$ cat src/rtl/io_input_cond.sv
// Board switch/key conditioning: 2-FF sync, key polarity normalisation, per-bit
// counter debounce, and sticky key-press flags cleared by the core.
module io_input_cond #(
  parameter int N_SW            = 18,
  parameter int N_KEY           = 4,
  parameter int DEBOUNCE_CYCLES = 50000,
  parameter bit KEY_ACTIVE_LOW  = 1'b1
) (
  input  logic             clk_i,
  input  logic             rst_ni,
  input  logic [N_SW-1:0]  sw_raw_i,
  input  logic [N_KEY-1:0] key_raw_i,
  input  logic [N_KEY-1:0] key_ack_i,
  output logic [31:0]      io_sw_o,
  output logic [31:0]      io_key_o,
  output logic             key_irq_o
);

  localparam int NB = N_SW + N_KEY;
  localparam int CW = $clog2(DEBOUNCE_CYCLES);
  localparam logic [CW-1:0] CNT_MAX = CW'(DEBOUNCE_CYCLES - 1);
  // Keys sit in the upper bits; their sync FFs reset to the released pin level.
  localparam logic [NB-1:0] KEY_POL = {{N_KEY{KEY_ACTIVE_LOW}}, {N_SW{1'b0}}};

  logic [NB-1:0]    s1_q, s2_q, db_q, db_d, lvl;
  logic [CW-1:0]    cnt_q [NB];
  logic [CW-1:0]    cnt_d [NB];
  logic [N_KEY-1:0] flag_q, flag_d, rise;
  logic             irq_q;

  assign lvl = s2_q ^ KEY_POL;

  always_comb begin
    db_d = db_q;
    for (int i = 0; i < NB; i++) begin
      cnt_d[i] = cnt_q[i];
      if (lvl[i] == db_q[i]) begin
        cnt_d[i] = '0;
      end else if (cnt_q[i] == CNT_MAX) begin
        db_d[i]  = lvl[i];
        cnt_d[i] = '0;
      end else begin
        cnt_d[i] = cnt_q[i] + 1'b1;
      end
    end
    rise   = db_d[NB-1:N_SW] & ~db_q[NB-1:N_SW];
    // A new press outranks a same-cycle ack so no press is lost.
    flag_d = rise | (flag_q & ~key_ack_i);
  end

  always_ff @(posedge clk_i or negedge rst_ni) begin
    if (!rst_ni) begin
      s1_q   <= KEY_POL;
      s2_q   <= KEY_POL;
      db_q   <= '0;
      flag_q <= '0;
      irq_q  <= 1'b0;
      for (int i = 0; i < NB; i++) cnt_q[i] <= '0;
    end else begin
      s1_q   <= {key_raw_i, sw_raw_i};
      s2_q   <= s1_q;
      db_q   <= db_d;
      flag_q <= flag_d;
      irq_q  <= |flag_d;
      for (int i = 0; i < NB; i++) cnt_q[i] <= cnt_d[i];
    end
  end

  always_comb begin
    io_sw_o             = '0;
    io_sw_o[N_SW-1:0]   = db_q[N_SW-1:0];
    io_key_o            = '0;
    io_key_o[16+:N_KEY] = flag_q;
    io_key_o[0+:N_KEY]  = db_q[NB-1:N_SW];
  end

  assign key_irq_o = irq_q;

endmodule
$ cat config.mk
export PLATFORM = ihp-sg13g2
export DESIGN_NAME = io_input_cond
export DESIGN_NICKNAME = d
export VERILOG_FILES = /design/src/rtl/io_input_cond.sv
export SDC_FILE = /design/constraint.sdc
export NUM_CORES = 1
export LEC_CHECK = 0
export BUFFER_PORTS_ARGS = -buffer_cell sg13g2_buf_1
export CAP_MARGIN = 10
export CORE_AREA = 24 24 312 315
export CTS_CLUSTER_DIAMETER = 100
export DETAILED_ROUTE_END_ITERATION = 8
export DIE_AREA = 0 0 336 339
export PLACE_DENSITY = 0.66
export SYNTH_ARGS = -nofsm -noshare
export SYNTH_HDL_FRONTEND = slang
export SYNTH_SLANG_ARGS = --single-unit
$ cat constraint.sdc
create_clock -name clk_i -period 1.3 [get_ports clk_i]
set_clock_uncertainty 0.1 [all_clocks]
set_input_delay 0.26 -clock clk_i [delete_from_list [all_inputs] [get_ports clk_i]]
set_output_delay 0.26 -clock clk_i [all_outputs]
set_load 0.02 [all_outputs]
# Word level (Yosys, flattened, before mapping)
# Cells that the tools add are included.
[word_totals]
regBits = 423
input_bits = 28
output_inout_bits = 65
elab_cells = 206
[op_classes]
addsub = 22
eq_ne = 44
n_mux = 52
bitwise_logic = 24
n_reduce_logical = 19
[ops]
columns = ["operator", "count"]
rows = [
  ["two-way mux 16 bit", 44],
  ["adder 16 x 1 -> 16 bit, second input constant", 22],
  ["== test 16 bit, second input constant", 22],
  ["AND reduction 2 bit", 18],
  ["== test 1 bit", 22],
  ["inverter 1 bit", 18],
  ["inverter 4 bit", 3],
  ["bitwise AND 4 bit", 2],
  ["two-way mux 1 bit", 8],
  ["OR 4 bit", 1],
  ["OR reduction 4 bit", 1],
]

# Depth between registers and ports, before layout
# Gate-level depths: netlist (run 1).
[logic_depth]
depth_word = 6
depth_mapped = 8
mapped_depth_nobuf = 5

# Worst setup path after synthesis (run 1)
# No wires, ideal clock.
[synth_timing]
path_type = "reg-to-reg"
startpoint = "register cnt_q[32] (netlist name)"
endpoint = "register cnt_q[46] (netlist name)"
setup_ps = 120
t_arrival_ps = 1006
required_ps = 1080
setup_slack_ps = 74
path_stages_with_launch = 8
path_cell_list = "dfrbpq_1 buf_8 nand4_1 buf_4 nor4_2 nand4_1 xor2_1 nor2_2"
[synth_rtl]
columns = ["item", "line_no", "source"]
rows = [
  ["start: declaration", "26", "logic [CW-1:0] cnt_q [NB];"],
]

==> impl_table.tex, run 1 <==
\begin{tabular}{lr}
\hline
Metric & Value \\
\hline
\multicolumn{2}{l}{\textbf{GRT}} \\
Via count of the first global-routing pass & 13400 \\
Largest net degree at the start of global routing & 9 \\
First-pass GRT wire length & 79.8 mm \\
Overall overflow remaining after global route & 0 \\
Antenna violations before repair & 0 \\
Overall Global Routing Usage & 5.47\% \\
\multicolumn{2}{l}{\textbf{Route}} \\
Wire length on Metal3 & 20.2 mm \\
Wire length per cell & 21.9 um \\
Metal2 WL & 27.4 mm \\
Detailed Routing Iterations Pass 1 & 4 \\
Detailed router's first-iteration violation count & 474 \\
Metal4 routed WL & 307 um \\
Vias after detailed routing & 12800 \\
Post-route antenna net violation count & 0 \\
DRC errors left & 0 \\
Routed via count divided by cell count & 5.83 \\
Final wirelength & 47.9 mm \\
\multicolumn{2}{l}{\textbf{Clock network}} \\
Total clock buffers created by CTS & 63 \\
Clock tree from TritonCTS & done \\
Maximum level of the CTS H-tree & 3 \\
Number of clock sinks seen by CTS & 423 \\
CTS Root Buffer Type & buf\_16 \\
Clock transition at the registers of the reported paths & 0.03 ns \\
Insertion delay of the later-clocked pin in the worst-skew pair & 0.29 ns \\
Maximum buffer depth of the clock tree & 3 \\
\multicolumn{2}{l}{\textbf{Worst setup path}} \\
Type of origin of the critical path & flop \\
Destination of the worst register-to-register timing path & cnt\_q[190] \\
Largest fanout on the critical path & 4 \\
Worst R2R Setup Slack & 0.01 ns \\
Critical path required time & 1.36 ns \\
Worst r2r path cells & 6 \\
Crit path DAT & 1.35 ns \\
Critical R2R Launch & cnt\_q[178] \\
Startpoint-to-endpoint class of the critical path & reg2reg \\
Worst setup path start & cnt\_q[178] \\
Critical path capture point type & flop \\
\multicolumn{2}{l}{\textbf{Die}} \\
Number of tap cells added at floorplan & 0 \\
Initial Util & 44.7\% \\
Area enclosed by the die boundary & 114000 um\^{}2 \\
Site Rows & 76 \\
Number of primary I/O pins & 93 \\
Die Height & 339 um \\
Floorplan Core Area & 82700 um\^{}2 \\
Width of the die & 336 um \\
\multicolumn{2}{l}{\textbf{STA}} \\
Portion of the clock cycle consumed by the worst path in the final layout & 99.1\% \\
Minimum period implied by the final worst setup slack & 1.29 ns \\
Max-slew headroom at the worst pin & 87.6\% \\
Hold Vio Cnt, Final & 0 \\
Worst slew pin tran & 0.310 ns \\
RSZ-0062 raised after global routing & true \\
F\_max & 776 MHz \\
Worst hold slack across all endpoints & 0.0868 ns \\
Final number of setup-violating endpoints & 0 \\
Worst setup margin & 0.0114 ns \\
Max-fanout violation count & 0 \\
Max-slew violation count & 0 \\
\multicolumn{2}{l}{\textbf{Pwr}} \\
Switching share of power & 14.4\% \\
Fraction of power consumed by sequential logic & 60.1\% \\
Internal portion of total power & 0.0256 W \\
Total leakage power & 2870 nW \\
Maximum resistive drop on vdd & 0.0138 V \\
Total power density per cell area & 724 nW/um\^{}2 \\
Overall power & 0.0299 W \\
Power share of the combinational group & 2.7\% \\
Portion of total power attributed to the clock network & 37.2\% \\
Switching power total & 0.00430 W \\
\multicolumn{2}{l}{\textbf{Yosys}} \\
Post-synthesis cell area & 37000 um\^{}2 \\
Cells after synthesis & 2061 \\
Area fraction of the dominant cell type after synthesis & 56.0\% \\
Unique masters post-synth & 31 \\
Average size of a mapped cell & 18.0 um\^{}2 \\
Count of yosys warnings during synthesis & 1 \\
Dominant cell type by area after synthesis & dfrbpq\_1 \\
Largest cells by area after synthesis & dfrbpq\_1 56\%, nor2\_1 7.5\%, xor2\_1 7.4\%, xnor2\_1 6.3\%, buf\_1 3.7\% \\
Top flip-flop cell by instance count after synthesis & dfrbpq\_1 \\
Part of the Yosys area used for sequential elements & 56.0\% \\
Total of flip-flops plus latches after synthesis & 423 \\
Count leader, synth & dfrbpq\_1 \\
Most frequent cells after synthesis & 423 x dfrbpq\_1, 383 x nor2\_1, 189 x xor2\_1 \\
\multicolumn{2}{l}{\textbf{Placement}} \\
Weighted congestion at the end of routability-driven global placement & 0.505 \\
Port Buffers & 54 \\
Pre-CTS setup slack & -0.00290 ns \\
DPL Wire Length & 34.1 mm \\
Cell area reported after detailed placement & 37500 um\^{}2 \\
\multicolumn{2}{l}{\textbf{Worst hold path}} \\
Critical hold path startpoint & key\_ack\_i[1] \\
Hold Path Sink & flag\_q[1] \\
Hold Path Depth & 3 \\
Hold crit path type & in2reg \\
\multicolumn{2}{l}{\textbf{Final layout}} \\
Fin nets & 2214 \\
Number of antenna cells inserted & 0 \\
Area of all placed cells without fillers & 41300 um\^{}2 \\
Synth-to-Final Area Change & 11.7\% \\
Share of cells above drive strength 1 & 10.3\% \\
Number of filler instances in the final layout & 4447 \\
\multicolumn{2}{l}{\textbf{Outcome}} \\
Outcome & complete, no violations \\
\multicolumn{2}{l}{\textbf{Run}} \\
Max capacitance violation total & 0 \\
\hline
\end{tabular}
per-stage QoR:
step / util (%) / TNS, ns / std cells
3_5_place_dp: 45.3 / -0.00290 / 2056
3_3_place_gp: 45.3 / 0 / 2056
2_1_floorplan: - / 0 / 2098
5_1_grt: 50.0 / -0.537 / 2190
4_1_cts: 49.4 / 0 / 2150
6_report: 50.0 / 0 / 2190
registers in the layout (all words and copies together) (netlist names):
register   flops
cnt_q        352
db_q          22
flag_q         4
key_irq_o      1
s1_q          22
s2_q          22
cells by family after synthesis:
group,count (synthesis),synth area share [%]
AO/OA/AOI/OAI,7,0.186
other,1,0.0196
XOR/XNOR,350,13.7
AND/OR/NAND/NOR,922,21.4
flip-flops,423,56.0
multiplexers,22,1.08
buffers and inverters,336,7.60
critical path: stages, from the launching register on:
cell	delay, ns
dfrbpq_2	0.19
nand4_1	0.18
buf_1	0.13
nor4_2	0.20
nand4_1	0.17
xor2_1	0.14
nor2_1	0.06
layout make-up:
type | instances | area [um^2] | share of cell area (%)
flip-flops and latches | 423 | 20800 | 50.2
multi-input cells | 1301 | 13500 | 32.7
repair buffers | 302 | 3450 | 8.35
clock buffers | 66 | 2990 | 7.24
inverters | 57 | 310 | 0.751
tie cells | 38 | 276 | 0.667
clock inverters | 3 | 18.1 | 0.0439
how the worst max path moves through the flow:
| stage | end | slack [ns] | cells after the start |
|---|---|---|---|
| 2_1_floorplan | cnt_q[46] | 0.07 | 7 |
| 3_3_place_gp | cnt_q[186] | 0.04 | 6 |
| 3_5_place_dp | cnt_q[143] | -0.003 | 5 |
| 4_1_cts | cnt_q[186] | 0.0002 | 6 |
| 5_1_grt | cnt_q[190] | -0.06 | 6 |
| 6_report | cnt_q[190] | 0.01 | 6 |
power by group through the flow:
| stage | logic, W | registers, W | clock network, W |
|---|---|---|---|
| after global routing | 0.000902 | 0.0180 | 0.0118 |
| after floorplan | 0.000423 | 0.0181 | 0 |
| after global placement | 0.000757 | 0.0181 | 0 |
| final | 0.000814 | 0.0180 | 0.0111 |
| after CTS | 0.000819 | 0.0180 | 0.0113 |
| after detailed placement | 0.000773 | 0.0181 | 0 |
repair_timing:
item                                    4_1_cts  5_1_grt
hold buffers                                 22        0
endpoints found under the setup margin        6      101
setup buffers                                 3       40
resized for setup                             0       44
hold endpoints to repair                     22        0
pin swaps                                     1       53
cells in the final DEF (no fill, tap or decap), drive strengths merged:
cell type,instances
nand2,159
nand3,91
nor2b,4
buf,346
nand2b,37
xor2,189
and4,6
inv,60
nand4,93
a21oi,2
nor2,392
and3,7
or2,1
xnor2,161
nor3,57
dlygate4sd3,22
tielo,38
nor4,40
dfrbpq,423
o21ai,5
and2,33
mux2,22
or3,1
or4,1
layer usage:
metal,global-route usage [%],up-vias,part of all wire [%]
Metal2,13.7,5627,57
Metal3,8.61,79,42
Metal5,0,-,0.0083
Metal4,0.0148,2,0.64
Metal1,-,7050,-
Power figures use the tool's default switching activity.
==> inputs of run 2 (changes only) <==
- CORE_AREA: 24 24 312 315 -> 24 24 330 333
- DIE_AREA: 0 0 336 339 -> 0 0 354 357
- PLACE_DENSITY: 0.66 -> default
==> run 2 against run 1 <==
Final area shrank 0.44%. Routed wire length is essentially flat. Sequential cell count is the same. Total power grew 0.18%. Maximum frequency grew 2.1%. Non-clock buffer count shrank 15. Global-route usage shrank 0.51 points. Die area grew 11%. Via count shrank 1.4%.
==> impl_table.tex, run 2 (synthesized netlist as in run 1, its figures left out) <==
\begin{tabular}{lr}
\hline
Metric & Value \\
\hline
\multicolumn{2}{l}{\textbf{Outcome}} \\
Outcome & complete, no violations (unchanged) \\
\multicolumn{2}{l}{\textbf{Final layout}} \\
Most frequent cells in the layout & 408 x dfrbpq\_1, 381 x nor2\_1, 189 x xor2\_1 (was 401 x dfrbpq\_1, 380 x nor2\_1, 189 x xor2\_1) \\
Synth-to-Final Area Change & 11.2\% (was 11.7\%) \\
Register name with the most flops & cnt\_q (unchanged) \\
Number of antenna cells inserted & 0 (unchanged) \\
Number of flip-flops under the largest register name & 352 (unchanged) \\
Fin nets & 2200 (was 2214) \\
Number of filler instances in the final layout & 5290 (was 4447) \\
Area of all placed cells without fillers & 41100 um\^{}2 (was 41300 um\^{}2) \\
Layout Cells excl Fill & 2178 (was 2190) \\
Share of cells above drive strength 1 & 9.69\% (was 10.3\%) \\
Commonest non-fill, non-tap cell in the layout & dfrbpq\_1 (unchanged) \\
\multicolumn{2}{l}{\textbf{Placement}} \\
DPL Wire Length & 34.7 mm (was 34.1 mm) \\
Port Buffers & 54 (unchanged) \\
Placed cell count & 2050 (was 2056) \\
Weighted congestion at the end of routability-driven global placement & 0.502 (was 0.505) \\
Pre-CTS setup slack & -0.0999 ns (was -0.00290 ns) \\
Cell area reported after detailed placement & 37400 um\^{}2 (was 37500 um\^{}2) \\
\multicolumn{2}{l}{\textbf{Die}} \\
Floorplan Core Area & 93600 um\^{}2 (was 82700 um\^{}2) \\
Width of the die & 354 um (was 336 um) \\
Site Rows & 81 (was 76) \\
Number of tap cells added at floorplan & 0 (unchanged) \\
Die Height & 357 um (was 339 um) \\
Area enclosed by the die boundary & 126000 um\^{}2 (was 114000 um\^{}2) \\
Number of primary I/O pins & 93 (unchanged) \\
Initial Util & 39.5\% (was 44.7\%) \\
\multicolumn{2}{l}{\textbf{GRT}} \\
Largest net degree at the start of global routing & 9 (unchanged) \\
Overall Global Routing Usage & 4.96\% (was 5.47\%) \\
Overall overflow remaining after global route & 0 (unchanged) \\
First-pass GRT wire length & 79.4 mm (was 79.8 mm) \\
Antenna violations before repair & 0 (unchanged) \\
Via count of the first global-routing pass & 13200 (was 13400) \\
\multicolumn{2}{l}{\textbf{Worst setup path}} \\
Type of origin of the critical path & flop (unchanged) \\
Critical path required time & 1.37 ns (was 1.36 ns) \\
Largest fanout on the critical path & 4 (unchanged) \\
Startpoint-to-endpoint class of the critical path & reg2reg (unchanged) \\
Critical path capture point type & flop (unchanged) \\
Crit path DAT & 1.33 ns (was 1.35 ns) \\
\multicolumn{2}{l}{\textbf{Run}} \\
Max capacitance violation total & 0 (unchanged) \\
\multicolumn{2}{l}{\textbf{Pwr}} \\
Maximum resistive drop on vdd & 0.0111 V (was 0.0138 V) \\
Total power density per cell area & 728 nW/um\^{}2 (was 724 nW/um\^{}2) \\
Power share of the combinational group & 2.6\% (was 2.7\%) \\
Switching power total & 0.00430 W (about the same) \\
Switching share of power & 14.4\% (about the same) \\
Total leakage power & 3560 nW (was 2870 nW) \\
Portion of total power attributed to the clock network & 37.4\% (was 37.2\%) \\
Internal portion of total power & 0.0257 W (was 0.0256 W) \\
Fraction of power consumed by sequential logic & 60.0\% (was 60.1\%) \\
\multicolumn{2}{l}{\textbf{Clock network}} \\
CTS Root Buffer Type & buf\_16 (unchanged) \\
Total clock buffers created by CTS & 64 (was 63) \\
Maximum buffer depth of the clock tree & 3 (unchanged) \\
Number of clock sinks seen by CTS & 423 (unchanged) \\
Clock transition at the registers of the reported paths & 0.02 ns (was 0.03 ns) \\
Clock tree from TritonCTS & done (unchanged) \\
Insertion delay of the later-clocked pin in the worst-skew pair & 0.29 ns (about the same) \\
Maximum level of the CTS H-tree & 3 (unchanged) \\
\multicolumn{2}{l}{\textbf{Route}} \\
Vias after detailed routing & 12600 (was 12800) \\
Detailed Routing Iterations Pass 1 & 4 (unchanged) \\
Post-route antenna net violation count & 0 (unchanged) \\
Detailed router's first-iteration violation count & 460 (was 474) \\
Routed via count divided by cell count & 5.78 (was 5.83) \\
DRC errors left & 0 (unchanged) \\
Final wirelength & 47.9 mm (about the same) \\
Wire length per cell & 22.0 um (was 21.9 um) \\
\multicolumn{2}{l}{\textbf{STA}} \\
RSZ-0062 raised after global routing & true (unchanged) \\
Worst setup margin & 0.0381 ns (was 0.0114 ns) \\
Hold Vio Cnt, Final & 0 (unchanged) \\
Final number of setup-violating endpoints & 0 (unchanged) \\
Max-slew violation count & 0 (unchanged) \\
Minimum period implied by the final worst setup slack & 1.26 ns (was 1.29 ns) \\
Portion of the clock cycle consumed by the worst path in the final layout & 97.1\% (was 99.1\%) \\
Worst slew pin tran & 0.327 ns (was 0.310 ns) \\
Max-slew headroom at the worst pin & 87.0\% (was 87.6\%) \\
F\_max & 792 MHz (was 776 MHz) \\
Setup Total Neg Slack & 0 ns (unchanged) \\
Max-fanout violation count & 0 (unchanged) \\
\multicolumn{2}{l}{\textbf{Worst hold path}} \\
Hold crit path type & reg2reg (was in2reg) \\
\hline
\end{tabular}
## run 2: cell count changes in the layout (fill, tap and decap cells not counted), sizes merged
cell,before,now
buf,346,332
inv,60,62
## run 2: final timing paths
check | from | endpoint | slack, ns | cells past startpoint
worst max-delay path | cnt_q[288] | cnt_q[303] | 0.04 | 6
worst min-delay path | s1_q[10] | s2_q[10] | 0.09 | 0
worst max register to register | cnt_q[288] | cnt_q[303] | 0.04 | 6
max in group asynchronous | rst_ni | cnt_q[257] | 0.25 | 5
worst min register to register | s1_q[10] | s2_q[10] | 0.09 | 0
min in group asynchronous | rst_ni | cnt_q[90] | 0.33 | 1
## run 2: layout make-up
class | instances | area, um^2 | area share (%)
tie cells | 38 | 276 | 0.670
clock inverters | 5 | 34.5 | 0.0838
inverters | 57 | 310 | 0.754
flip-flops and latches | 423 | 20700 | 50.4
multi-input cells | 1301 | 13500 | 32.9
clock buffers | 67 | 3020 | 7.33
repair buffers | 287 | 3240 | 7.88
## run 2: routing by layer
metal | share of wire, % | routed length, um | global-route usage, % | vias to the layer above
Metal1 | - | - | - | 7008
Metal2 | 56 | 26700 | 12.3 | 5515
Metal3 | 44 | 21000 | 7.99 | 59
Metal4 | 0.50 | 242 | 0 | 0
Metal5 | 0 | 0 | 0 | -
## run 2: what timing repair did
item	CTS	global route
hold buffers	22	0
gates resized for setup	0	34
endpoints found under the setup margin	2	94
hold endpoints to repair	22	0
pin swaps	2	42
setup buffers	2	32
## run 2: metrics by stage
stage               utilization, %  total power (W)  hold slack (ns)
floorplan                        -           0.0185           0.0836
global placement              39.9           0.0188           0.0851
detailed placement            39.9           0.0188           0.0842
CTS                           43.6           0.0302           0.0394
global route                  44.0           0.0308           0.0556
finish                        44.0           0.0300           0.0908
## run 2: power by group through the flow
stage          logic, W  registers, W  clock network, W
2_1_floorplan  0.000423        0.0181                 0
3_3_place_gp   0.000735        0.0181                 0
4_1_cts        0.000796        0.0180            0.0114
3_5_place_dp   0.000750        0.0181                 0
5_1_grt        0.000880        0.0180            0.0119
6_report       0.000791        0.0180            0.0112
## run 2: worst max-delay path, stage by stage (launching register included)
cell and delay [ns]:
dfrbpq_2 0.19, nand4_1 0.17, buf_2 0.13, nor4_2 0.21, nand3_1 0.15, xor2_1 0.14
nor2_1 0.05
==> inputs of run 3 (changes only) <==
- CORE_AREA: 24 24 330 333 -> 24 24 285 288
- DIE_AREA: 0 0 354 357 -> 0 0 309 312
- GPL_TIMING_DRIVEN: default -> 0
- PLACE_DENSITY: default -> 0.78
==> run 3 against run 2 <==
First-iteration DRC count increased by 32%. Sequential share of layout area down 0.87 points. Combinational power shrank 4.7%. Sequential power about the same. Highest routed layer unchanged. Die area decreased by 24%. Final area is 2.0% higher. Sequential cell count stayed put. Critical path depth is 1 higher. Total power fell by 3.1%. Setup slack got worse by 0.034 ns. Via count grew 8.4%. Utilization rose by 18 points.
==> impl_table.tex, run 3 (synthesized netlist as in run 1, its figures left out) <==
\begin{tabular}{lr}
\hline
Metric & Value \\
\hline
\multicolumn{2}{l}{\textbf{GRT}} \\
Metal3 capacity usage during global routing & 10.4\% (was 7.99\%) \\
Global-route layer with the greatest usage & Metal2 (unchanged) \\
Grt Metal4 use & 0\% (unchanged) \\
Antenna violations before repair & 0 (unchanged) \\
Via count of the first global-routing pass & 14100 (was 13200) \\
First-pass GRT wire length & 83.8 mm (was 79.4 mm) \\
Largest net degree at the start of global routing & 9 (unchanged) \\
Global-route track usage on Metal2 & 17.5\% (was 12.3\%) \\
Overall overflow remaining after global route & 0 (unchanged) \\
Overall Global Routing Usage & 6.81\% (was 4.96\%) \\
\multicolumn{2}{l}{\textbf{STA}} \\
Worst slew pin tran & 0.245 ns (was 0.327 ns) \\
Final number of setup-violating endpoints & 0 (unchanged) \\
Hold Vio Cnt, Final & 0 (unchanged) \\
F\_max & 772 MHz (was 792 MHz) \\
Max-slew violation count & 0 (unchanged) \\
Worst setup margin & 0.00413 ns (was 0.0381 ns) \\
RSZ-0062 raised after global routing & true (unchanged) \\
Portion of the clock cycle consumed by the worst path in the final layout & 99.7\% (was 97.1\%) \\
Minimum period implied by the final worst setup slack & 1.30 ns (was 1.26 ns) \\
Max-slew headroom at the worst pin & 90.2\% (was 87.0\%) \\
Max-fanout violation count & 0 (unchanged) \\
\multicolumn{2}{l}{\textbf{Worst setup path}} \\
Slowest cell on the critical path & nor4\_2 (unchanged) \\
Critical path capture point type & flop (unchanged) \\
Largest fanout on the critical path & 5 (was 4) \\
Most numerous cell on the critical path & nand4\_1 \\
Crit path cell chain & buf\_8 -> nand4\_1 -> buf\_2 -> nor4\_2 -> nand4\_1 -> xor2\_1 -> nor2\_1 (was nand4\_1 -> buf\_2 -> nor4\_2 -> nand3\_1 -> xor2\_1 -> nor2\_1) \\
Crit path DAT & 1.40 ns (was 1.33 ns) \\
Stage delay of the slowest cell on the critical path & 0.25 ns (was 0.21 ns) \\
Critical path required time & 1.41 ns (was 1.37 ns) \\
Type of origin of the critical path & flop (unchanged) \\
Startpoint-to-endpoint class of the critical path & reg2reg (unchanged) \\
\multicolumn{2}{l}{\textbf{Pwr}} \\
Maximum resistive drop on vdd & 0.0214 V (was 0.0111 V) \\
Overall power & 0.0290 W (was 0.0300 W) \\
Total leakage power & 1890 nW (was 3560 nW) \\
Total power density per cell area & 692 nW/um\^{}2 (was 728 nW/um\^{}2) \\
\multicolumn{2}{l}{\textbf{Placement}} \\
Weighted congestion at the end of routability-driven global placement & 0.479 (was 0.502) \\
Port Buffers & 54 (unchanged) \\
Pre-CTS setup slack & -0.831 ns (was -0.0999 ns) \\
DPL Wire Length & 35.4 mm (was 34.7 mm) \\
Cell area reported after detailed placement & 38300 um\^{}2 (was 37400 um\^{}2) \\
\multicolumn{2}{l}{\textbf{Final layout}} \\
Commonest non-fill, non-tap cell in the layout & buf\_1 (was dfrbpq\_1) \\
Synth-to-Final Area Change & 13.4\% (was 11.2\%) \\
Area of all placed cells without fillers & 42000 um\^{}2 (was 41100 um\^{}2) \\
Number of filler instances in the final layout & 3271 (was 5290) \\
Number of antenna cells inserted & 0 (unchanged) \\
Fin nets & 2421 (was 2200) \\
Number of flip-flops under the largest register name & 352 (unchanged) \\
Register name with the most flops & cnt\_q (unchanged) \\
Final Util & 61.7\% (was 44.0\%) \\
Most frequent cells in the layout & 386 x buf\_1, 383 x dfrbpq\_1, 380 x nor2\_1 (was 408 x dfrbpq\_1, 381 x nor2\_1, 189 x xor2\_1) \\
Share of cells above drive strength 1 & 10.7\% (was 9.69\%) \\
\multicolumn{2}{l}{\textbf{Clock network}} \\
Insertion delay of the later-clocked pin in the worst-skew pair & 0.34 ns (was 0.29 ns) \\
Clock tree from TritonCTS & done (unchanged) \\
Maximum buffer depth of the clock tree & 3 (unchanged) \\
Clock transition at the registers of the reported paths & 0.03 ns (was 0.02 ns) \\
Maximum level of the CTS H-tree & 3 (unchanged) \\
Total clock buffers created by CTS & 62 (was 64) \\
Number of clock sinks seen by CTS & 423 (unchanged) \\
CTS Root Buffer Type & buf\_8 (was buf\_16) \\
\multicolumn{2}{l}{\textbf{Outcome}} \\
Outcome & complete, no violations (unchanged) \\
\multicolumn{2}{l}{\textbf{Route}} \\
Detailed Routing Iterations Pass 1 & 4 (unchanged) \\
Wire length per cell & 21.5 um (was 22.0 um) \\
Vias after detailed routing & 13600 (was 12600) \\
Post-route antenna net violation count & 0 (unchanged) \\
Routed via count divided by cell count & 5.69 (was 5.78) \\
DRC errors left & 0 (unchanged) \\
Detailed router's first-iteration violation count & 605 (was 460) \\
Final wirelength & 51.4 mm (was 47.9 mm) \\
\multicolumn{2}{l}{\textbf{Die}} \\
Number of tap cells added at floorplan & 0 (unchanged) \\
Area enclosed by the die boundary & 96400 um\^{}2 (was 126000 um\^{}2) \\
Width of the die & 309 um (was 354 um) \\
Floorplan Core Area & 68000 um\^{}2 (was 93600 um\^{}2) \\
Die Height & 312 um (was 357 um) \\
Number of primary I/O pins & 93 (unchanged) \\
Site Rows & 69 (was 81) \\
Initial Util & 54.4\% (was 39.5\%) \\
\multicolumn{2}{l}{\textbf{Worst hold path}} \\
Hold crit path type & in2reg (was reg2reg) \\
\multicolumn{2}{l}{\textbf{Run}} \\
Max capacitance violation total & 0 (unchanged) \\
\hline
\end{tabular}
## run 3: changes by cell type in the layout (fill, tap and decap cells not counted), moves of 4 or more
cell	before	now
buf_1	181	386
buf_16	68	56
buf_2	24	88
buf_4	12	4
buf_8	47	16
dfrbpq_1	408	383
dfrbpq_2	15	40
nand2_1	159	153
nand2_2	0	6
nor3_1	52	48
nor3_2	5	9
## run 3: critical path: cells and delay by family, from the launching register on
| kind | cells | cell delay [ns] |
|---|---|---|
| xor+xnor | 1 | 0.13 |
| buf+inv | 2 | 0.20 |
| flops | 1 | 0.18 |
| simple gates | 4 | 0.55 |
## run 3: layer usage
metal   share of wire (%)  wire length [um]  vias to the layer above
Metal1                  -                 -                     7437
Metal2                 58             29800                     6041
Metal3                 41             20900                      157
Metal4                1.4               741                        0
Metal5                  0                 0                        -
## run 3: worst paths after layout
kind	endpoint	from	slack [ns]	cells after the start
min in group asynchronous	cnt_q[335]	rst_ni	0.40	3
max in group asynchronous	cnt_q[150]	rst_ni	0.09	6
worst max-delay path	cnt_q[143]	cnt_q[128]	0.004	7
worst min register to register	s2_q[11]	s1_q[11]	0.09	0
worst min-delay path	flag_q[3]	key_ack_i[3]	0.07	3
worst max register to register	cnt_q[143]	cnt_q[128]	0.004	7
## run 3: stage by stage
stage,instances,hold slack [ns],TNS [ns]
after floorplan,2098,0.0836,0
after global placement,2152,0.0838,-3808.66
final,2395,0.0719,0
after CTS,2361,0.0253,0
after detailed placement,2246,0.0855,-98.80
after global routing,2395,0.0257,-0.821
## run 3: timing repair
item,4_1_cts,5_1_grt
setup endpoints to repair,104,226
hold buffers,25,0
gates cloned,0,0
pin swaps,15,91
gates resized for setup,10,82
hold endpoints to repair,25,0
setup buffers,25,79
## run 3: final cells by class
type	count	area (um^2)	share of cell area, %
Timing Repair Buffer	276	2280	5.44
Sequential cell	423	20800	49.6
Multi-Input combinational cell	1301	13600	32.4
Clock inverter	1	5.44	0.0130
Buffer	234	1950	4.64
Clock buffer	65	2750	6.56
Tie cell	38	276	0.657
Inverter	57	310	0.739
## run 3: power by group
group	internal, W	total, W	switching [W]
sequential	0.0179	0.0180	0.000112
clock	0.00672	0.0103	0.00360
combinational	0.000295	0.000754	0.000459
total	0.0249	0.0290	0.00417
